The PDK used here is ASAP7 with modified .lib files: the timing, capacitance and power values were changed, while the .lef, .gds and wire RC files are unchanged. All results below are for the modified .lib, and differ from what the original PDK gives.

### config.mk
export PLATFORM = asap7
export DESIGN_NAME = mem_port_arbiter_flat
export DESIGN_NICKNAME = d
export VERILOG_FILES = /design/src/rtl/mem_port_arbiter_if.sv /design/src/rtl/mem_port_arbiter.sv /design/src/flat_wrapper.sv
export SDC_FILE = /design/constraint.sdc
export NUM_CORES = 1
export LEC_CHECK = 0
export ABC_AREA = 1
export BC_NLDM_LIB_FILES = /design/modified/asap7sc7p5t_AO_RVT_FF_nldm_211120.lib /design/modified/asap7sc7p5t_INVBUF_RVT_FF_nldm_220122.lib /design/modified/asap7sc7p5t_OA_RVT_FF_nldm_211120.lib /design/modified/asap7sc7p5t_SIMPLE_RVT_FF_nldm_211120.lib /design/modified/asap7sc7p5t_SEQ_RVT_FF_nldm_220123.lib
export BUFFER_PORTS_ARGS = -buffer_cell BUFx4_ASAP7_75t_R
export CAP_MARGIN = 20
export CORE_MARGIN = 1.5
export CORE_UTILIZATION = 54
export CORNER = BC
export CTS_BUF_LIST = BUFx4_ASAP7_75t_R BUFx8_ASAP7_75t_R
export DETAILED_ROUTE_END_ITERATION = 8
export HOLD_SLACK_MARGIN = 12.0
export PLACE_DENSITY = 0.84
export SLEW_MARGIN = 15
export SYNTH_ARGS = -nofsm -noshare
export SYNTH_HDL_FRONTEND = slang
export SYNTH_SLANG_ARGS = --single-unit
### constraint.sdc
# times in ps, capacitances in fF
create_clock -name iClk -period 448 [get_ports iClk]
set_clock_uncertainty 5 [all_clocks]
set_input_delay 134.4 -clock iClk [delete_from_list [all_inputs] [get_ports iClk]]
set_output_delay 134.4 -clock iClk [all_outputs]
set_load 1 [all_outputs]
### src/rtl/mem_port_arbiter_if.sv
// ============================================================================
//  Module      : mem_port_arbiter_if
//  Description : Bundle of every handshake and bus signal around the
//                single-ported memory arbiter: the instruction-fetch
//                requester, the execute-stage load/store requester, the
//                execute stall and the memory-side request/acknowledge.
//
//  Modports    : slave  - the arbiter's view (i* inputs, o* outputs)
//                master - requesters, execute stage and memory wrapper
//
//  Signal summary
//    Fetch   : iFetchReq, iFetchAddr -> oFetchGnt, oFetchValid, oFetchData
//    Data    : iMemReq, iMemWrite, iMemAddr, iMemWData, iMemBe, iMemRdAddr
//              -> oMemGnt, oMemValid, oMemRData, oMemRdAddr
//    Execute : oStall
//    Memory  : oRamReq, oRamWe, oRamAddr, oRamWData, oRamBe
//              <- iRamAck, iRamRData
//    Status  : oBusErr (watchdog abort pulse)
//
//  Revision    : 1.0 - initial release
// ============================================================================
`default_nettype none

interface mem_port_arbiter_if #(
  parameter int ADDR_W     = 32,
  parameter int DATA_W     = 32,
  parameter int REG_ADDR_W = 5
);

  // Instruction-fetch requester
  logic                    iFetchReq;
  logic [ADDR_W-1:0]       iFetchAddr;
  logic                    oFetchGnt;
  logic                    oFetchValid;
  logic [DATA_W-1:0]       oFetchData;

  // Execute-stage load/store requester
  logic                    iMemReq;
  logic                    iMemWrite;
  logic [ADDR_W-1:0]       iMemAddr;
  logic [DATA_W-1:0]       iMemWData;
  logic [DATA_W/8-1:0]     iMemBe;
  logic [REG_ADDR_W-1:0]   iMemRdAddr;
  logic                    oMemGnt;
  logic                    oMemValid;
  logic [DATA_W-1:0]       oMemRData;
  logic [REG_ADDR_W-1:0]   oMemRdAddr;

  // Execute freeze
  logic                    oStall;

  // Memory side
  logic                    oRamReq;
  logic                    oRamWe;
  logic [ADDR_W-1:0]       oRamAddr;
  logic [DATA_W-1:0]       oRamWData;
  logic [DATA_W/8-1:0]     oRamBe;
  logic                    iRamAck;
  logic [DATA_W-1:0]       iRamRData;

  // Watchdog abort
  logic                    oBusErr;

  modport slave (
    input  iFetchReq, iFetchAddr,
    output oFetchGnt, oFetchValid, oFetchData,
    input  iMemReq, iMemWrite, iMemAddr, iMemWData, iMemBe, iMemRdAddr,
    output oMemGnt, oMemValid, oMemRData, oMemRdAddr,
    output oStall,
    output oRamReq, oRamWe, oRamAddr, oRamWData, oRamBe,
    input  iRamAck, iRamRData,
    output oBusErr
  );

  modport master (
    output iFetchReq, iFetchAddr,
    input  oFetchGnt, oFetchValid, oFetchData,
    output iMemReq, iMemWrite, iMemAddr, iMemWData, iMemBe, iMemRdAddr,
    input  oMemGnt, oMemValid, oMemRData, oMemRdAddr,
    input  oStall,
    input  oRamReq, oRamWe, oRamAddr, oRamWData, oRamBe,
    output iRamAck, iRamRData,
    input  oBusErr
  );

endinterface : mem_port_arbiter_if

`default_nettype wire

### src/rtl/mem_port_arbiter.sv
// ============================================================================
//  Module      : mem_port_arbiter
//  Description : Shares one single-ported memory bus between instruction
//                fetch and execute-stage loads/stores. Each access is
//                granted from IDLE, held stable on the memory-side outputs
//                until acknowledged, and its read data returned to the
//                requester that owned it. Data accesses normally win; after
//                MAX_DATA_BURST data grants issued while fetch was waiting,
//                fetch is given the next slot.
//
//  Ports       : iClk  - clock, rising edge
//                iRst  - asynchronous active-high reset
//                bus   - mem_port_arbiter_if.slave (requesters, stall,
//                        memory side, bus error)
//
//  Options     : MEM_ARB_TIMEOUT_EN - when defined, a watchdog aborts an
//                access after TIMEOUT_CYCLES busy cycles without iRamAck,
//                completing it with zero data and an oBusErr pulse. When
//                undefined the FSM waits for iRamAck indefinitely and
//                oBusErr is tied low.
//
//  Revision    : 1.0 - initial release
// ============================================================================
`default_nettype none

module mem_port_arbiter #(
  parameter int ADDR_W         = 32,
  parameter int DATA_W         = 32,
  parameter int REG_ADDR_W     = 5,
  parameter int MAX_DATA_BURST = 4
`ifdef MEM_ARB_TIMEOUT_EN
  ,
  parameter int TIMEOUT_CYCLES = 16
`endif
) (
  input  wire logic         iClk,
  input  wire logic         iRst,
  mem_port_arbiter_if.slave bus
);

  localparam int BE_W    = DATA_W / 8;
  localparam int BURST_W = $clog2(MAX_DATA_BURST + 1);

  localparam logic [BURST_W-1:0] c_BURST_MAX = BURST_W'(MAX_DATA_BURST);

  localparam logic [1:0] c_IDLE       = 2'd0;
  localparam logic [1:0] c_BUSY_FETCH = 2'd1;
  localparam logic [1:0] c_BUSY_DATA  = 2'd2;

  // --------------------------------------------------------------------------
  // State and registered outputs
  // --------------------------------------------------------------------------
  logic [1:0]            r_state;
  logic [BURST_W-1:0]    r_burstCnt;

  logic                  r_ramReq;
  logic                  r_ramWe;
  logic [ADDR_W-1:0]     r_ramAddr;
  logic [DATA_W-1:0]     r_ramWData;
  logic [BE_W-1:0]       r_ramBe;
  logic [REG_ADDR_W-1:0] r_rdAddr;

  logic                  r_fetchGnt;
  logic                  r_fetchValid;
  logic [DATA_W-1:0]     r_fetchData;

  logic                  r_memGnt;
  logic                  r_memValid;
  logic [DATA_W-1:0]     r_memRData;
  logic [REG_ADDR_W-1:0] r_memRdAddr;

  // --------------------------------------------------------------------------
  // Arbitration and completion
  // --------------------------------------------------------------------------
  logic                  w_idle;
  logic                  w_busy;
  logic                  w_fetchPriority;
  logic                  w_grantData;
  logic                  w_grantFetch;
  logic                  w_timeout;
  logic                  w_done;
  logic [DATA_W-1:0]     w_doneData;

  assign w_idle = (r_state == c_IDLE);
  assign w_busy = (r_state == c_BUSY_FETCH) | (r_state == c_BUSY_DATA);

  // Fetch only overrides data once it has watched a full burst go by.
  assign w_fetchPriority = bus.iFetchReq & (r_burstCnt == c_BURST_MAX);
  assign w_grantData     = w_idle & bus.iMemReq & ~w_fetchPriority;
  assign w_grantFetch    = w_idle & bus.iFetchReq & ~w_grantData;

  // An access ends on an ack or a watchdog abort; an abort returns zero data.
  assign w_done     = w_busy & (bus.iRamAck | w_timeout);
  assign w_doneData = bus.iRamAck ? bus.iRamRData : '0;

  // --------------------------------------------------------------------------
  // Main FSM
  // --------------------------------------------------------------------------
  always_ff @(posedge iClk or posedge iRst) begin
    if (iRst) begin
      r_state      <= c_IDLE;
      r_burstCnt   <= '0;
      r_ramReq     <= 1'b0;
      r_ramWe      <= 1'b0;
      r_ramAddr    <= '0;
      r_ramWData   <= '0;
      r_ramBe      <= '0;
      r_rdAddr     <= '0;
      r_fetchGnt   <= 1'b0;
      r_fetchValid <= 1'b0;
      r_fetchData  <= '0;
      r_memGnt     <= 1'b0;
      r_memValid   <= 1'b0;
      r_memRData   <= '0;
      r_memRdAddr  <= '0;
    end else begin
      // Grant and completion strobes are single-cycle pulses.
      r_fetchGnt   <= 1'b0;
      r_memGnt     <= 1'b0;
      r_fetchValid <= 1'b0;
      r_memValid   <= 1'b0;

      case (r_state)
        c_IDLE: begin
          if (w_grantData) begin
            r_state    <= c_BUSY_DATA;
            r_memGnt   <= 1'b1;
            r_ramReq   <= 1'b1;
            r_ramWe    <= bus.iMemWrite;
            r_ramAddr  <= bus.iMemAddr;
            r_ramWData <= bus.iMemWData;
            r_ramBe    <= bus.iMemBe;
            r_rdAddr   <= bus.iMemRdAddr;
            // Only data grants that made fetch wait count toward the burst.
            if (bus.iFetchReq && (r_burstCnt != c_BURST_MAX)) begin
              r_burstCnt <= r_burstCnt + 1'b1;
            end
          end else if (w_grantFetch) begin
            r_state    <= c_BUSY_FETCH;
            r_fetchGnt <= 1'b1;
            r_ramReq   <= 1'b1;
            r_ramWe    <= 1'b0;
            r_ramAddr  <= bus.iFetchAddr;
            r_ramWData <= '0;
            r_ramBe    <= '1;
            r_burstCnt <= '0;
          end
        end

        c_BUSY_FETCH: begin
          if (w_done) begin
            r_state      <= c_IDLE;
            r_ramReq     <= 1'b0;
            r_fetchValid <= 1'b1;
            r_fetchData  <= w_doneData;
          end
        end

        c_BUSY_DATA: begin
          if (w_done) begin
            r_state    <= c_IDLE;
            r_ramReq   <= 1'b0;
            r_memValid <= 1'b1;
            // A store completes with no result and no destination register.
            if (r_ramWe) begin
              r_memRData  <= '0;
              r_memRdAddr <= '0;
            end else begin
              r_memRData  <= w_doneData;
              r_memRdAddr <= r_rdAddr;
            end
          end
        end

        default: begin
          r_state  <= c_IDLE;
          r_ramReq <= 1'b0;
        end
      endcase
    end
  end

  // --------------------------------------------------------------------------
  // Ack watchdog
  // --------------------------------------------------------------------------
`ifdef MEM_ARB_TIMEOUT_EN
  localparam int WDOG_W = (TIMEOUT_CYCLES > 1) ? $clog2(TIMEOUT_CYCLES) : 1;

  localparam logic [WDOG_W-1:0] c_WDOG_LAST = WDOG_W'(TIMEOUT_CYCLES - 1);

  logic [WDOG_W-1:0] r_wdog;
  logic              r_busErr;

  // r_wdog reads k-1 in the k-th busy cycle, so the abort fires at the end
  // of the TIMEOUT_CYCLES-th cycle without an ack.
  assign w_timeout = w_busy & ~bus.iRamAck & (r_wdog == c_WDOG_LAST);

  always_ff @(posedge iClk or posedge iRst) begin
    if (iRst) begin
      r_wdog   <= '0;
      r_busErr <= 1'b0;
    end else begin
      r_busErr <= w_timeout;
      if (w_grantData || w_grantFetch) begin
        r_wdog <= '0;
      end else if (w_busy && (r_wdog != c_WDOG_LAST)) begin
        r_wdog <= r_wdog + 1'b1;
      end
    end
  end

  assign bus.oBusErr = r_busErr;
`else
  assign w_timeout   = 1'b0;
  assign bus.oBusErr = 1'b0;
`endif

  // --------------------------------------------------------------------------
  // Outputs
  // --------------------------------------------------------------------------
  assign bus.oFetchGnt   = r_fetchGnt;
  assign bus.oFetchValid = r_fetchValid;
  assign bus.oFetchData  = r_fetchData;

  assign bus.oMemGnt     = r_memGnt;
  assign bus.oMemValid   = r_memValid;
  assign bus.oMemRData   = r_memRData;
  assign bus.oMemRdAddr  = r_memRdAddr;

  assign bus.oRamReq     = r_ramReq;
  assign bus.oRamWe      = r_ramWe;
  assign bus.oRamAddr    = r_ramAddr;
  assign bus.oRamWData   = r_ramWData;
  assign bus.oRamBe      = r_ramBe;

  // Execute freezes for the whole data access, and also in the cycle a data
  // request is still waiting for its grant.
  assign bus.oStall = (r_state == c_BUSY_DATA) | (bus.iMemReq & ~r_memGnt);

endmodule : mem_port_arbiter

`default_nettype wire

### src/flat_wrapper.sv
// flat-port wrapper written by rule: the top's interface ports become plain ports
module mem_port_arbiter_flat 
#(
  parameter int ADDR_W         = 32,
  parameter int DATA_W         = 32,
  parameter int REG_ADDR_W     = 5,
  parameter int MAX_DATA_BURST = 4

)
  (iClk, iRst, bus_iFetchReq, bus_iFetchAddr, bus_oFetchGnt, bus_oFetchValid, bus_oFetchData, bus_iMemReq, bus_iMemWrite, bus_iMemAddr, bus_iMemWData, bus_iMemBe, bus_iMemRdAddr, bus_oMemGnt, bus_oMemValid, bus_oMemRData, bus_oMemRdAddr, bus_oStall, bus_oRamReq, bus_oRamWe, bus_oRamAddr, bus_oRamWData, bus_oRamBe, bus_iRamAck, bus_iRamRData, bus_oBusErr);
  mem_port_arbiter_if #(.ADDR_W(ADDR_W), .DATA_W(DATA_W), .REG_ADDR_W(REG_ADDR_W)) bus_i ();
  input  wire logic iClk;
  input  wire logic iRst;
  input wire logic [$bits(bus_i.iFetchReq)-1:0] bus_iFetchReq;
  input wire logic [$bits(bus_i.iFetchAddr)-1:0] bus_iFetchAddr;
  output wire logic [$bits(bus_i.oFetchGnt)-1:0] bus_oFetchGnt;
  output wire logic [$bits(bus_i.oFetchValid)-1:0] bus_oFetchValid;
  output wire logic [$bits(bus_i.oFetchData)-1:0] bus_oFetchData;
  input wire logic [$bits(bus_i.iMemReq)-1:0] bus_iMemReq;
  input wire logic [$bits(bus_i.iMemWrite)-1:0] bus_iMemWrite;
  input wire logic [$bits(bus_i.iMemAddr)-1:0] bus_iMemAddr;
  input wire logic [$bits(bus_i.iMemWData)-1:0] bus_iMemWData;
  input wire logic [$bits(bus_i.iMemBe)-1:0] bus_iMemBe;
  input wire logic [$bits(bus_i.iMemRdAddr)-1:0] bus_iMemRdAddr;
  output wire logic [$bits(bus_i.oMemGnt)-1:0] bus_oMemGnt;
  output wire logic [$bits(bus_i.oMemValid)-1:0] bus_oMemValid;
  output wire logic [$bits(bus_i.oMemRData)-1:0] bus_oMemRData;
  output wire logic [$bits(bus_i.oMemRdAddr)-1:0] bus_oMemRdAddr;
  output wire logic [$bits(bus_i.oStall)-1:0] bus_oStall;
  output wire logic [$bits(bus_i.oRamReq)-1:0] bus_oRamReq;
  output wire logic [$bits(bus_i.oRamWe)-1:0] bus_oRamWe;
  output wire logic [$bits(bus_i.oRamAddr)-1:0] bus_oRamAddr;
  output wire logic [$bits(bus_i.oRamWData)-1:0] bus_oRamWData;
  output wire logic [$bits(bus_i.oRamBe)-1:0] bus_oRamBe;
  input wire logic [$bits(bus_i.iRamAck)-1:0] bus_iRamAck;
  input wire logic [$bits(bus_i.iRamRData)-1:0] bus_iRamRData;
  output wire logic [$bits(bus_i.oBusErr)-1:0] bus_oBusErr;
  assign bus_i.iFetchReq = bus_iFetchReq;
  assign bus_i.iFetchAddr = bus_iFetchAddr;
  assign bus_oFetchGnt = bus_i.oFetchGnt;
  assign bus_oFetchValid = bus_i.oFetchValid;
  assign bus_oFetchData = bus_i.oFetchData;
  assign bus_i.iMemReq = bus_iMemReq;
  assign bus_i.iMemWrite = bus_iMemWrite;
  assign bus_i.iMemAddr = bus_iMemAddr;
  assign bus_i.iMemWData = bus_iMemWData;
  assign bus_i.iMemBe = bus_iMemBe;
  assign bus_i.iMemRdAddr = bus_iMemRdAddr;
  assign bus_oMemGnt = bus_i.oMemGnt;
  assign bus_oMemValid = bus_i.oMemValid;
  assign bus_oMemRData = bus_i.oMemRData;
  assign bus_oMemRdAddr = bus_i.oMemRdAddr;
  assign bus_oStall = bus_i.oStall;
  assign bus_oRamReq = bus_i.oRamReq;
  assign bus_oRamWe = bus_i.oRamWe;
  assign bus_oRamAddr = bus_i.oRamAddr;
  assign bus_oRamWData = bus_i.oRamWData;
  assign bus_oRamBe = bus_i.oRamBe;
  assign bus_i.iRamAck = bus_iRamAck;
  assign bus_i.iRamRData = bus_iRamRData;
  assign bus_oBusErr = bus_i.oBusErr;
  mem_port_arbiter #(.ADDR_W(ADDR_W), .DATA_W(DATA_W), .REG_ADDR_W(REG_ADDR_W), .MAX_DATA_BURST(MAX_DATA_BURST)) u_core (.iClk(iClk), .iRst(iRst), .bus(bus_i));
endmodule
### asap7_excerpts/config.mk
# Some lines of asap7/config.mk
# A value set with ?= is a default, which the design's own settings replace.
export DONT_USE_CELLS          = *x1p*_ASAP7* *xp*_ASAP7*
export DONT_USE_CELLS          += SDF* ICG*
export IO_PLACER_H             ?= M4
export IO_PLACER_V             ?= M5
export PLACE_DENSITY ?= 0.60
export MIN_ROUTING_LAYER       ?= M2
export MIN_CLK_ROUTING_LAYER   ?= M4
export MAX_ROUTING_LAYER       ?= M7
### asap7_excerpts/tech.lef
# Some lines of asap7/lef/asap7_tech_1x_201209.lef
LAYER M2
  TYPE ROUTING ;
  DIRECTION HORIZONTAL ;
  WIDTH 0.018 ;
  PITCH 0.045 0.036 ;
END M2
LAYER M3
  TYPE ROUTING ;
  DIRECTION VERTICAL ;
  PITCH 0.036 ;
  WIDTH 0.018 ;
END M3
LAYER M4
  TYPE ROUTING ;
  DIRECTION HORIZONTAL ;
  PITCH 0.048 ;
  WIDTH 0.024 ;
END M4
LAYER M5
  TYPE ROUTING ;
  DIRECTION VERTICAL ;
  PITCH 0.048 ;
  WIDTH 0.024 ;
END M5
LAYER M6
  TYPE ROUTING ;
  DIRECTION HORIZONTAL ;
  PITCH 0.064 ;
  WIDTH 0.032 ;
END M6
LAYER M7
  TYPE ROUTING ;
  DIRECTION VERTICAL ;
  PITCH 0.064 ;
  WIDTH 0.032 ;
  TYPE ROUTING ;
  DIRECTION VERTICAL ;
END M7
# Some lines of asap7/lef/asap7sc7p5t_28_R_1x_220121a.lef
SITE asap7sc7p5t
  CLASS CORE ;
  SIZE 0.054 BY 0.270 ;
END asap7sc7p5t
### asap7_excerpts/setRC.tcl
# Some lines of asap7/setRC.tcl
# kohm/um and fF/um, for estimates until the routed wires are extracted.
set_layer_rc -layer M2 -resistance 4.62311E-02 -capacitance 1.84542E-01
set_layer_rc -layer M3 -resistance 3.63251E-02 -capacitance 1.53955E-01
set_layer_rc -layer M4 -resistance 2.03083E-02 -capacitance 1.89434E-01
set_layer_rc -layer M5 -resistance 1.93005E-02 -capacitance 1.71593E-01
set_layer_rc -layer M6 -resistance 1.18619E-02 -capacitance 1.76146E-01
set_layer_rc -layer M7 -resistance 1.25311E-02 -capacitance 1.47030E-01
set_wire_rc -signal -resistance 3.23151E-02 -capacitance 1.73323E-01
set_wire_rc -clock -resistance 5.13971E-02 -capacitance 1.44549E-01
### asap7_excerpts/modified/cells.lib
/* modified .lib (not the original values) */
/* An excerpt, not the whole library; the values are the modified ones that the flow read. Cells:
   for some kinds of gate, the type with the most instances after synthesis of the first run. It
   also covers part of the worst setup path after layout of the first run. Delay tables are given
   for some arcs of that path, cut to the rows and columns near its slews and loads. Of an arc's
   conditions, only those that set its delay on the path are kept. The other tables are samples, cut
   to their first index points. All files have the units and conditions of the first. Everything
   else is left out. */
/* /design/modified/asap7sc7p5t_AO_RVT_FF_nldm_211120.lib (modified) */
library (asap7sc7p5t_AO_RVT_FF_nldm_211120) {
  delay_model : table_lookup;
  capacitive_load_unit (1,ff);
  leakage_power_unit : "1pW";
  time_unit : "1ps";
  voltage_unit : "1V";
  nom_voltage : 0.77;
  lu_table_template (delay_template_7x7_x1) {
    variable_1 : input_net_transition;
    variable_2 : total_output_net_capacitance;
  }
  cell (AO21x1_ASAP7_75t_R) {
    area : 0.08748;
    leakage_power () {
      value : 61.5113;
    }
    pin (Y) {
      direction : output;
      function : "(A1 * A2) + (B)";
      timing () {
        related_pin : "B";
        timing_sense : positive_unate;
        timing_type : combinational;
        when : "(!A1 * A2)";
        cell_fall (delay_template_7x7_x1) {
          index_1 ("20, 40, 80");
          index_2 ("0.72, 1.44");
          values ( \
            "26.5564, 29.7777", \
            "31.2652, 34.6096", \
            "38.2973, 41.8018" \
          );
        }
      }
    }
    pin (A1) {
      direction : input;
      capacitance : 0.74401;
    }
    pin (A2) {
      direction : input;
      capacitance : 0.761008;
    }
    pin (B) {
      direction : input;
      capacitance : 0.761356;
    }
  }
}
/* /design/modified/asap7sc7p5t_INVBUF_RVT_FF_nldm_220122.lib (modified) */
library (asap7sc7p5t_INVBUF_RVT_FF_nldm_211120) {
  lu_table_template (delay_template_7x7_x1) {
    variable_1 : input_net_transition;
    variable_2 : total_output_net_capacitance;
  }
  power_lut_template (power_template_7x7_x1) {
    variable_1 : input_transition_time;
    variable_2 : total_output_net_capacitance;
  }
  cell (BUFx2_ASAP7_75t_R) {
    area : 0.0729;
    leakage_power () {
      value : 51.3174;
    }
    pin (Y) {
      direction : output;
      function : "A";
    }
    pin (A) {
      direction : input;
      capacitance : 0.55396;
    }
  }
  cell (BUFx4_ASAP7_75t_R) {
    area : 0.10206;
    pin (Y) {
      direction : output;
      function : "A";
      timing () {
        related_pin : "A";
        timing_sense : positive_unate;
        timing_type : combinational;
        cell_fall (delay_template_7x7_x1) {
          index_1 ("10, 20");
          index_2 ("2.88, 5.76, 11.52");
          values ( \
            "30.8839, 34.8282, 41.282", \
            "36.1218, 40.0429, 46.494" \
          );
        }
      }
    }
    pin (A) {
      direction : input;
      capacitance : 0.558687;
    }
  }
  cell (INVx1_ASAP7_75t_R) {
    area : 0.04374;
    leakage_power () {
      value : 15.6558;
    }
    pin (Y) {
      direction : output;
      function : "!A";
      internal_power () {
        related_pin : "A";
        rise_power (power_template_7x7_x1) {
          index_1 ("5, 10");
          index_2 ("0.72, 1.44");
          values ( \
            "0.285689, 0.294233", \
            "0.275069, 0.280211" \
          );
        }
      }
    }
    pin (A) {
      direction : input;
      capacitance : 0.738413;
    }
  }
  cell (INVx2_ASAP7_75t_R) {
    area : 0.05832;
    pin (Y) {
      direction : output;
      function : "!A";
      timing () {
        related_pin : "A";
        timing_sense : negative_unate;
        timing_type : combinational;
        cell_fall (delay_template_7x7_x1) {
          index_1 ("20, 40, 80");
          index_2 ("1.44, 2.88, 5.76");
          values ( \
            "7.66035, 10.7318, 15.4246", \
            "9.61349, 13.7643, 20.0303", \
            "11.8779, 17.3846, 25.7126" \
          );
        }
      }
    }
    pin (A) {
      direction : input;
      capacitance : 1.42609;
    }
  }
}
/* /design/modified/asap7sc7p5t_OA_RVT_FF_nldm_211120.lib (modified) */
library (asap7sc7p5t_OA_RVT_FF_nldm_211120) {
  lu_table_template (delay_template_7x7_x1) {
    variable_1 : input_net_transition;
    variable_2 : total_output_net_capacitance;
  }
  cell (OAI22x1_ASAP7_75t_R) {
    area : 0.1458;
    leakage_power () {
      value : 70.846;
    }
    pin (Y) {
      direction : output;
      function : "(!A1 * !A2) + (!B1 * !B2)";
      timing () {
        related_pin : "A1";
        timing_sense : negative_unate;
        timing_type : combinational;
        cell_rise (delay_template_7x7_x1) {
          index_1 ("5, 10");
          index_2 ("0.72, 1.44");
          values ( \
            "8.67519, 10.9932", \
            "9.95631, 12.2676" \
          );
        }
      }
    }
    pin (A1) {
      direction : input;
      capacitance : 1.58088;
    }
    pin (A2) {
      direction : input;
      capacitance : 1.76245;
    }
    pin (B1) {
      direction : input;
      capacitance : 1.45779;
    }
    pin (B2) {
      direction : input;
      capacitance : 1.64902;
    }
  }
}
/* /design/modified/asap7sc7p5t_SIMPLE_RVT_FF_nldm_211120.lib (modified) */
library (asap7sc7p5t_SIMPLE_RVT_FF_nldm_250407) {
  lu_table_template (delay_template_7x7) {
    variable_1 : input_net_transition;
    variable_2 : total_output_net_capacitance;
  }
  power_lut_template (power_template_7x7) {
    variable_1 : input_transition_time;
    variable_2 : total_output_net_capacitance;
  }
  cell (AND3x1_ASAP7_75t_R) {
    area : 0.08748;
    cell_leakage_power : 31.5963;
    leakage_power () {
      value : 31.5963;
    }
    pin (Y) {
      direction : output;
      function : "(A * B * C)";
      timing () {
        related_pin : "A";
        timing_sense : positive_unate;
        timing_type : combinational;
        cell_rise (delay_template_7x7) {
          index_1 ("5, 10");
          index_2 ("0.72, 1.44, 2.88");
          values ( \
            "30.4654, 35.4168, 43.8716", \
            "32.8941, 37.818, 46.2597" \
          );
        }
      }
    }
    pin (A) {
      direction : input;
      capacitance : 0.849319;
    }
    pin (B) {
      direction : input;
      capacitance : 0.796181;
    }
    pin (C) {
      direction : input;
      capacitance : 0.839042;
    }
  }
  cell (NAND2x1_ASAP7_75t_R) {
    area : 0.08748;
    cell_leakage_power : 40.1625;
    leakage_power () {
      value : 40.1625;
    }
    pin (Y) {
      direction : output;
      function : "(!A) + (!B)";
      timing () {
        related_pin : "B";
        timing_sense : negative_unate;
        timing_type : combinational;
        cell_rise (delay_template_7x7) {
          index_1 ("20, 40");
          index_2 ("1.44, 2.88, 5.76, 11.52");
          values ( \
            "15.7932, 21.2357, 30.7726, 49.5684", \
            "20.8977, 28.0426, 39.2204, 58.1211" \
          );
        }
      }
      internal_power () {
        related_pin : "B";
        rise_power (power_template_7x7) {
          index_1 ("5, 10");
          index_2 ("0.72, 1.44, 2.88");
          values ( \
            "0.292661, 0.319973, 0.344963", \
            "0.266924, 0.29062, 0.318182" \
          );
        }
      }
    }
    pin (A) {
      direction : input;
      capacitance : 1.45662;
    }
    pin (B) {
      direction : input;
      capacitance : 1.45874;
    }
  }
  cell (NOR2x1_ASAP7_75t_R) {
    area : 0.08748;
    cell_leakage_power : 37.157;
    leakage_power () {
      value : 37.157;
    }
    pin (Y) {
      direction : output;
      function : "(!A * !B)";
      timing () {
        related_pin : "A";
        timing_sense : negative_unate;
        timing_type : combinational;
        cell_rise (delay_template_7x7) {
          index_1 ("5, 10, 20");
          index_2 ("0.72, 1.44");
          values ( \
            "11.9441, 15.2695", \
            "14.0895, 17.5211", \
            "16.8535, 20.9449" \
          );
        }
      }
    }
    pin (A) {
      direction : input;
      capacitance : 1.40538;
    }
    pin (B) {
      direction : input;
      capacitance : 1.42441;
    }
  }
  cell (OR2x2_ASAP7_75t_R) {
    area : 0.08748;
    cell_leakage_power : 82.2352;
    leakage_power () {
      value : 82.2352;
    }
    pin (Y) {
      direction : output;
      function : "(A) + (B)";
      timing () {
        related_pin : "A";
        timing_sense : positive_unate;
        timing_type : combinational;
        cell_rise (delay_template_7x7) {
          index_1 ("5, 10");
          index_2 ("1.44, 2.88");
          values ( \
            "25.8535, 30.1166", \
            "28.6784, 32.9304" \
          );
        }
      }
    }
    pin (A) {
      direction : input;
      capacitance : 0.602825;
    }
    pin (B) {
      direction : input;
      capacitance : 0.600644;
    }
  }
  cell (TIEHIx1_ASAP7_75t_R) {
    area : 0.04374;
    cell_leakage_power : 0.648635;
    leakage_power () {
      value : 0.648635;
    }
    pin (H) {
      direction : output;
      function : "1";
    }
  }
  cell (XNOR2x2_ASAP7_75t_R) {
    area : 0.16038;
    cell_leakage_power : 103.425;
    leakage_power () {
      value : 103.425;
    }
    pin (Y) {
      direction : output;
      function : "(A * B) + (!A * !B)";
      timing () {
        related_pin : "A";
        timing_sense : non_unate;
        timing_type : combinational;
        cell_rise (delay_template_7x7) {
          index_1 ("5, 10, 20");
          index_2 ("1.44, 2.88, 5.76");
          values ( \
            "23.8456, 26.4531, 31.1345", \
            "25.1743, 27.788, 32.4647", \
            "27.4998, 30.1102, 34.799" \
          );
        }
      }
    }
    pin (A) {
      direction : input;
      capacitance : 1.09306;
    }
    pin (B) {
      direction : input;
      capacitance : 1.02448;
    }
  }
}
/* /design/modified/asap7sc7p5t_SEQ_RVT_FF_nldm_220123.lib (modified) */
library (asap7sc7p5t_SEQ_RVT_FF_nldm_220123) {
  lu_table_template (delay_template_7x7) {
    variable_1 : input_net_transition;
    variable_2 : total_output_net_capacitance;
  }
  power_lut_template (passive_power_template_7x1) {
    variable_1 : input_transition_time;
  }
  cell (DFFASRHQNx1_ASAP7_75t_R) {
    area : 0.37908;
    leakage_power () {
      value : 101.056;
    }
    pin (QN) {
      direction : output;
      function : "IQN";
      timing () {
        related_pin : "CLK";
        timing_sense : non_unate;
        timing_type : rising_edge;
        cell_rise (delay_template_7x7) {
          index_1 ("20, 40");
          index_2 ("1.44, 2.88");
          values ( \
            "80.4766, 90.974", \
            "87.5446, 98.0449" \
          );
        }
      }
    }
    pin (CLK) {
      direction : input;
      capacitance : 0.457868;
      internal_power () {
        when : "(!D * !RESETN * !SETN * !QN)";
        rise_power (passive_power_template_7x1) {
          index_1 ("5, 10");
          values ( \
            "0.37464, 0.369219" \
          );
        }
      }
    }
    pin (D) {
      direction : input;
      capacitance : 0.56732;
    }
    pin (RESETN) {
      direction : input;
      capacitance : 0.730647;
    }
    pin (SETN) {
      direction : input;
      capacitance : 1.05966;
    }
    ff (IQN,IQNN) {
      clear : "!SETN";
      clocked_on : "CLK";
      next_state : "!D";
      preset : "!RESETN";
    }
  }
}
# results with the modified .lib
The excerpt's cells in the synthesized netlist of the first run

Cells by type:

| cell type        | count | total area (um^2) |
|---|---|---|
| INVx1            | 258   | 11.285 |
| DFFASRHQNx1      | 153   | 57.999 |
| NAND2x1          | 142   | 12.422 |
| AO21x1           | 71    | 6.211 |
| NOR2x1           | 47    | 4.112 |
| OAI22x1          | 33    | 4.811 |
| AND3x1           | 32    | 2.799 |
| BUFx2            | 18    | 1.312 |
| INVx2            | 6     | 0.350 |
| OR2x2            | 5     | 0.437 |
| XNOR2x2          | 1     | 0.160 |
| TIEHIx1          | 1     | 0.044 |
| other types (15) | 123   | 16.563 |
| total            | 890   | 118.506 |

Cell delays on the worst setup path of the routed design of the first run

Extracted parasitics: loads include the wires, and delays are computed at the effective capacitance, not at the whole load.

Path kind: reg-to-output
Clock arrival at the launching flip-flop: 89.7 ps

Arc by arc:

| cell type   | arc       | edges        | input wire delay (ps) | slew at the input (ps) | output load (fF) | cell delay (ps) |
|---|---|---|---|---|---|---|
| DFFASRHQNx1 | CLK -> QN | rise -> rise | 0.0                   | 21.1                   | 1.99             | 84.7 |
| INVx1       | A -> Y    | rise -> fall | 0.2                   | 39.7                   | 2.55             | 18.8 |
| NAND2x1     | B -> Y    | fall -> rise | 0.2                   | 24.0                   | 3.85             | 25.7 |
| INVx2       | A -> Y    | rise -> fall | 0.4                   | 42.7                   | 4.00             | 16.3 |
| AO21x1      | B -> Y    | fall -> fall | 0.1                   | 21.8                   | 0.61             | 26.5 |
| BUFx4       | A -> Y    | fall -> fall | 0.0                   | 10.9                   | 1.80             | 29.8 |

Arrival: 292.8 ps
Data required time: 308.6 ps
Path slack: 15.8 ps

# results with the modified .lib
==> metrics.md, run 1 <==
| Metric | Value |
|---|---|
| Finish-stage setup viols | `0` |
| Number of unique standard cell types used by synthesis | `27` |
| Port buffer count | `286` |
| Worst IR drop on VDD | `8.280 mV` |
| Cell at the root of the clock tree | `BUFx4_ASAP7_75t_R` |
| Final routed DRC violation total | `0` |
| Count of final max-slew check failures | `0` |
| Final Hold Vio Count | `0` |
| Initial Util | `roughly 55%` |
| Hold WC Path Type | `input port to asynchronous set/reset pin` |
| Fraction of the cycle the final worst path needs | `96.48%` |
| Arr. time, crit path | `~300 ps` |
| Required time of the critical path | `309 ps` |
| Clock insertion delay at the later pin of the skew report | `around 90 ps` |
| DRT Pass-1 Iters | `4` |
| Die Height | `17.81 um` |
| Crit path time final | `432.2 ps` |
| Avg Cell Area, Syn | `approximately 0.13 sq um` |
| Total Wirelength | `2766 um` |
| Clock transition at the register clock pins on the worst setup and hold paths after CTS | `22 ps` |
| Relative slew slack | `47.12%` |
| Areal power density over the cells | `22490 nW/um^2` |
| Total leakage power | `around 45 nW` |
| Vias per cell | `6.055` |
| Leading cell type in the layout, fill and taps excluded | `BUFx4_ASAP7_75t_R` |
| Most frequent cells in the layout | `287 x BUFx4_ASAP7_75t_R, 256 x INVx1_ASAP7_75t_R, 153 x DFFASRHQNx1_ASAP7_75t_R, 153 x TIEHIx1_ASAP7_75t_R, 142 x NAND2x1_ASAP7_75t_R` |
| Type of the setup path with the least slack | `register to output port` |
| Via count of the routed design | `8707` |
| Gr usage total | `10.66%` |
| Wire length of the first global-routing pass | `4388 um` |
| Post-synthesis to final-layout area growth | `33.85%` |
| Die area | `317.3 sq um` |
| Deepest clock path buffer count | `2` |
| Library cell with the largest summed area after synthesis | `DFFASRHQNx1_ASAP7_75t_R` |
| Max-capacitance violation count | `0` |
| Warnings, synthesis | `1` |
| TritonCTS clock tree | `built` |
| # IOs | `288` |
| Floorplan die width | `17.81 um` |
| Count of nets left with antenna violations after detail routing | `0` |
| DRC marker count from the first detailed-route iteration | `182` |
| Post-synthesis register bit count | `between 150 and 200` |
| Unrepaired setup endpoints after global routing | `false` |
| Post-synthesis instance area | `118.5 sq um` |
| Post-DR wirelength/cell | `1.924 um` |
| Largest fanout of any net on the critical path | `3` |
| RePlAce Congestion | `0.5461` |
| RR Startpoint | `u_core.r_state[0]` |
| Post-Route Utilization | `between 70% and 80%` |
| Element type at the critical path start | `register` |
| Achievable frequency | `2314 MHz` |
| Post-synthesis sequential area ratio | `48.94%` |
| Cell count after synthesis | `890` |
| Share of the synthesized area in the top cell type | `48.94%` |
| Summed negative setup slack over all endpoints | `0 ps` |
| Reg-to-reg slack, setup | `80 ps` |
| Detailed placer's ending HPWL | `2152 um` |
| Sinks on Clock Net | `153` |
| Number of global-route vias before repair | `~8200` |
| CTS resizes | `0` |
| Postcts setup bufs | `0` |
| Outcome | `finished clean` |
| Net count of the finished layout | `1460` |
| Max H-tree Level | `4` |
| Pin count of the biggest net entering global routing | `between 60 and 70` |
| Type of destination of the critical path | `output port` |
| Hold buffers post-CTS | `0` |
| Residual overflow from global routing | `0` |
| Fraction of final layout cells with drive strength greater than 1 | `between 20 and 30%` |
| Count of cells along the worst register-to-register path | `7` |
| Antenna fix cells | `0` |
| Crit Reg-Reg Endpoint | `u_core.bus.oFetchData[0]` |
| TritonCTS buffer count | `17` |
| Top cells by area, synth | `DFFASRHQNx1_ASAP7_75t_R 49%, NAND2x1_ASAP7_75t_R 10%, INVx1_ASAP7_75t_R 9.5%` |
| Standard cell core area | `215.7 sq um` |
| Number of rows in the core area | `54` |
| Worst-Margin Slew | `169.2 ps` |
[routing by layer]
metal / share of wire [%] / up-vias / global-route usage [%] / wire length, um
M1: - / 3310 / - / -
M2: 33 / 4527 / 22.50 / 909
M3: 47 / 699 / 20.52 / 1299
M4: 14 / 171 / 5.480 / 383
M5: 6.3 / 0 / 4.192 / 175
M6: 0 / 0 / 0 / 0
M7: 0 / - / 0 / 0
[where the power goes]
part           total [W]  internal, W  switching, W  leakage (nW)
logic            0.00199      0.00112      0.000867          33.6
registers        0.00109     0.000960      0.000128          9.28
clock network   0.000491     0.000285      0.000206          1.94
[registers in the layout, indices dropped and copies added, names as in the netlist]
register	cells
u_core.bus.oFetchData	32
u_core.bus.oFetchGnt	1
u_core.bus.oFetchValid	1
u_core.bus.oMemGnt	1
u_core.bus.oMemRData	32
u_core.bus.oMemRdAddr	5
u_core.bus.oMemValid	1
u_core.bus.oRamAddr	32
u_core.bus.oRamBe	4
u_core.bus.oRamReq	1
u_core.bus.oRamWData	32
u_core.bus.oRamWe	1
u_core.r_burstCnt	3
u_core.r_rdAddr	5
u_core.r_state	2
[synth_stat cells (all sizes together)]
library cell  number
AND3              32
TIEHI              1
NAND3             34
OR3                1
AO21              71
OAI21             10
OA211              1
OAI22             33
AOI21              1
DFFASRHQN        153
NOR2              47
OR2                5
OA21              30
XNOR2              1
TIELO              1
XOR2               1
INV              265
NAND2            153
BUF               50
[logic make-up after synthesis]
family,Yosys count,share of synthesized area (%)
xor gates and xnor gates,2,0.2707
DFF,153,48.94
buffers and inverters,315,14.83
other,2,0.07382
and+or+nand+nor,272,22.82
AOI/OAI and AO/OA,146,13.07
[worst max-delay path, stage by stage (launching register included)]
cell and delay [ps]:
DFFASRHQNx1_ASAP7_75t_R 85, INVx1_ASAP7_75t_R 19, NAND2x1_ASAP7_75t_R 26, INVx2_ASAP7_75t_R 16
AO21x1_ASAP7_75t_R 26, BUFx4_ASAP7_75t_R 30
[per-stage QoR]
| step | cells | total power [W] | hold slack (ps) | instance area, sq um | worst slack, ps |
|---|---|---|---|---|---|
| global route | 1438 | 0.003678 | 47.92 | 158.6 | 5.513 |
| global placement | 1406 | 0.003078 | 61.64 | 154.2 | 57.21 |
| floorplan | 1042 | 0.002446 | 60.11 | 125.2 | 52.81 |
| CTS | 1438 | 0.003577 | 50.63 | 158.6 | 8.529 |
| finish | 1438 | 0.003567 | 48.69 | 158.6 | 15.77 |
| detailed placement | 1406 | 0.003094 | 62.17 | 154.2 | 56.48 |
[worst max-delay path by stage]
stage | startpoint | endpoint | slack [ps] | cells past startpoint
floorplan | iRst | u_core.bus.oFetchData[0] | 53 | 1
global placement | bus_iMemReq | u_core.bus.oRamBe[0] | 57 | 9
detailed placement | bus_iMemReq | u_core.bus.oRamBe[0] | 56 | 9
CTS | u_core.r_state[1] | bus_oStall | 9 | 5
global route | u_core.r_state[1] | bus_oStall | 6 | 5
finish | u_core.r_state[1] | bus_oStall | 16 | 5
[layout make-up]
type / count / area (sq um)
clock buffers: 17 / 2.901
clock inverters: 15 / 1.502
fillers: 1128 / 57.11
inverters: 265 / 11.78
multi-input cells: 420 / 42.85
flip-flops and latches: 153 / 58.00
well taps: 108 / 3.149
tie cells: 154 / 6.736
repair buffers: 306 / 31.70
Power figures use the tool's default switching activity.
==> run 2: changes to the inputs <==
--- a/config.mk
+++ b/config.mk
@@ -16,6 +16,7 @@
 export DETAILED_ROUTE_END_ITERATION = 8
 export HOLD_SLACK_MARGIN = 12.0
 export PLACE_DENSITY = 0.84
+export SETUP_SLACK_MARGIN = 20.0
 export SLEW_MARGIN = 15
 export SYNTH_ARGS = -nofsm -noshare
 export SYNTH_HDL_FRONTEND = slang
# results with the modified .lib
==> metrics.md, run 2 (same netlist as run 1, synthesis figures left out) <==
| Metric | Value |
|---|---|
| Outcome | `finished clean` |
| Fraction of the cycle the final worst path needs | `93.09% (-3.4 points)` |
| Sinks on Clock Net | `153 (unchanged)` |
| Largest fanout of any net on the critical path | `2 (-1)` |
| Crit path time final | `417.0 ps (-15.19 ps)` |
| Wire length of the first global-routing pass | `4391 um (about the same)` |
| Floorplan die width | `17.81 um (unchanged)` |
| Number of fillers in the final layout | `1130 (+0.18%)` |
| Die Height | `17.81 um (unchanged)` |
| Worst-case setup margin in the final layout | `30.96 ps (+15.19 ps)` |
| Pin count of the biggest net entering global routing | `66 (unchanged)` |
| Post-DR wirelength/cell | `1.923 um (about the same)` |
| Unrepaired setup endpoints after global routing | `false` |
| Cell at the root of the clock tree | `BUFx4_ASAP7_75t_R` |
| Areal power density over the cells | `22540 nW/um^2 (+0.22%)` |
| Clock insertion delay at the later pin of the skew report | `91 ps (about the same)` |
| DRC marker count from the first detailed-route iteration | `182 (unchanged)` |
| Type of destination of the critical path | `output port` |
| TritonCTS clock tree | `built` |
| Final routed DRC violation total | `0 (unchanged)` |
| Count of nets left with antenna violations after detail routing | `0 (unchanged)` |
| Achievable frequency | `2398 MHz (+3.6%)` |
| Number of rows in the core area | `54 (unchanged)` |
| Max-capacitance violation count | `0 (unchanged)` |
| Type of the setup path with the least slack | `register to output port` |
| Post-synthesis to final-layout area growth | `34.14%` |
| Detailed placer's ending HPWL | `2152 um (unchanged)` |
| Max H-tree Level | `4 (unchanged)` |
| Net count of the finished layout | `1464 (+0.27%)` |
| Number of global-route vias before repair | `8209 (+0.085%)` |
| Total leakage power | `45.02 nW (+0.42%)` |
| Footprint of the multi-input gates | `42.85 sq um (unchanged)` |
| Clock transition at the register clock pins on the worst setup and hold paths after CTS | `22 ps (about the same)` |
| Element type at the critical path start | `register` |
| Standard cell core area | `215.7 sq um (unchanged)` |
| Required time of the critical path | `309 ps (about the same)` |
| Via count of the routed design | `8743 (+0.41%)` |
| TritonCTS buffer count | `17 (unchanged)` |
| Vias per cell | `6.063 (+0.13%)` |
| DRT Pass-1 Iters | `4 (unchanged)` |
| Die area | `317.3 sq um (unchanged)` |
| Antenna fix cells | `0 (unchanged)` |
| Total Wirelength | `2773 um (+0.25%)` |
| Count of final max-slew check failures | `0 (unchanged)` |
| Port buffer count | `286 (unchanged)` |
| Summed negative setup slack over all endpoints | `0 ps (unchanged)` |
| Arr. time, crit path | `278 ps (-15 ps)` |
| # IOs | `288 (unchanged)` |
| Residual overflow from global routing | `0 (unchanged)` |
| Worst Setup Slack post-DPL | `56.48 ps (unchanged)` |
| RR Startpoint | `u_core.r_state[0]` |
| Fraction of final layout cells with drive strength greater than 1 | `30.06% (+0.21 points)` |
| Initial Util | `54.93% (unchanged)` |
| Gr usage total | `10.67% (about the same)` |
| Relative slew slack | `49.10% (+2.0 points)` |
| Finish-stage setup viols | `0 (unchanged)` |
| Hold WC Path Type | `input port to asynchronous set/reset pin` |
| Worst IR drop on VDD | `8.300 mV (+0.24%)` |
| Reg-to-reg slack, setup | `81 ps (about the same)` |
| Worst-Margin Slew | `162.9 ps (-6.325 ps)` |
| Most frequent cells in the layout | `287 x BUFx4_ASAP7_75t_R, 256 x INVx1_ASAP7_75t_R, 153 x DFFASRHQNx1_ASAP7_75t_R, 153 x TIEHIx1_ASAP7_75t_R, 142 x NAND2x1_ASAP7_75t_R` |
| Leading cell type in the layout, fill and taps excluded | `BUFx4_ASAP7_75t_R` |
| Launching instance or port of the critical path | `u_core.r_state[1]` |
| Sequential cell area in the final layout | `58.00 sq um (unchanged)` |
| Deepest clock path buffer count | `2 (unchanged)` |
| Final Hold Vio Count | `0 (unchanged)` |
| RePlAce Congestion | `0.5461 (unchanged)` |
[run 2: changes by cell type in the layout (fill, tap and decap cells not counted), sizes merged]
cell  before  now
BUF      323  327
[run 2: critical path: stages, from the launching register on]
cell	delay, ps
DFFASRHQNx1_ASAP7_75t_R	85
INVx1_ASAP7_75t_R	19
NAND2x1_ASAP7_75t_R	21
INVx2_ASAP7_75t_R	9
AO21x1_ASAP7_75t_R	24
BUFx4_ASAP7_75t_R	30
[run 2: routing by layer]
metal | track usage, % | vias to the layer above | wire length (um)
M4 | 5.480 | 172 | 381
M3 | 20.55 | 691 | 1300
M2 | 22.50 | 4562 | 914
M6 | 0 | 0 | 0
M1 | - | 3318 | -
M5 | 4.192 | 0 | 177
M7 | 0 | - | 0
[run 2: final cells by class]
type                       count  area share (%)
sequential                   153           36.49
multi-input combinational    420           26.96
timing repair buffer         310           20.16
inverter                     265           7.411
tie                          154           4.237
tap                          108           1.981
clock buffer                  17           1.825
clock inverter                15          0.9447
[run 2: path summary, 6_finish.rpt]
check / depth (start not counted) / endpoint
setup / recovery: 5 / bus_oStall
hold / removal: 2 / u_core.bus.oRamWData[16]
setup reg to reg: 9 / u_core.bus.oRamBe[2]
hold reg to reg: 1 / u_core.bus.oRamWData[12]
max in group asynchronous: 3 / u_core.bus.oRamWData[22]
min in group iClk: 3 / u_core.bus.oRamWData[19]
[run 2: metrics by stage]
| stage | instance area (sq um) | instances | power (W) | hold WS [ps] | util (%) |
|---|---|---|---|---|---|
| 2_1_floorplan | 125.2 | 1042 | 0.002446 | 60.11 | - |
| 3_3_place_gp | 154.2 | 1406 | 0.003078 | 61.64 | 71.48 |
| 3_5_place_dp | 154.2 | 1406 | 0.003094 | 62.17 | 71.48 |
| 4_1_cts | 158.7 | 1439 | 0.003582 | 50.52 | 73.57 |
| 5_1_grt | 159.0 | 1442 | 0.003693 | 47.91 | 73.69 |
| 6_report | 159.0 | 1442 | 0.003583 | 50.73 | 73.69 |
[run 2: power by group]
| part | switching (W) | internal (W) | leakage (nW) |
|---|---|---|---|
| clock | 0.000208 | 0.000285 | 1.94 |
| combinational | 0.000869 | 0.00113 | 33.8 |
| sequential | 0.000128 | 0.000960 | 9.28 |
[run 2: what timing repair did]
action / in CTS / in global routing
setup buffers: 1 / 3
setup endpoints to repair: 1 / 1
pin swaps: 1 / 1
hold buffers: 0 / 0
resized for setup: 1 / 0
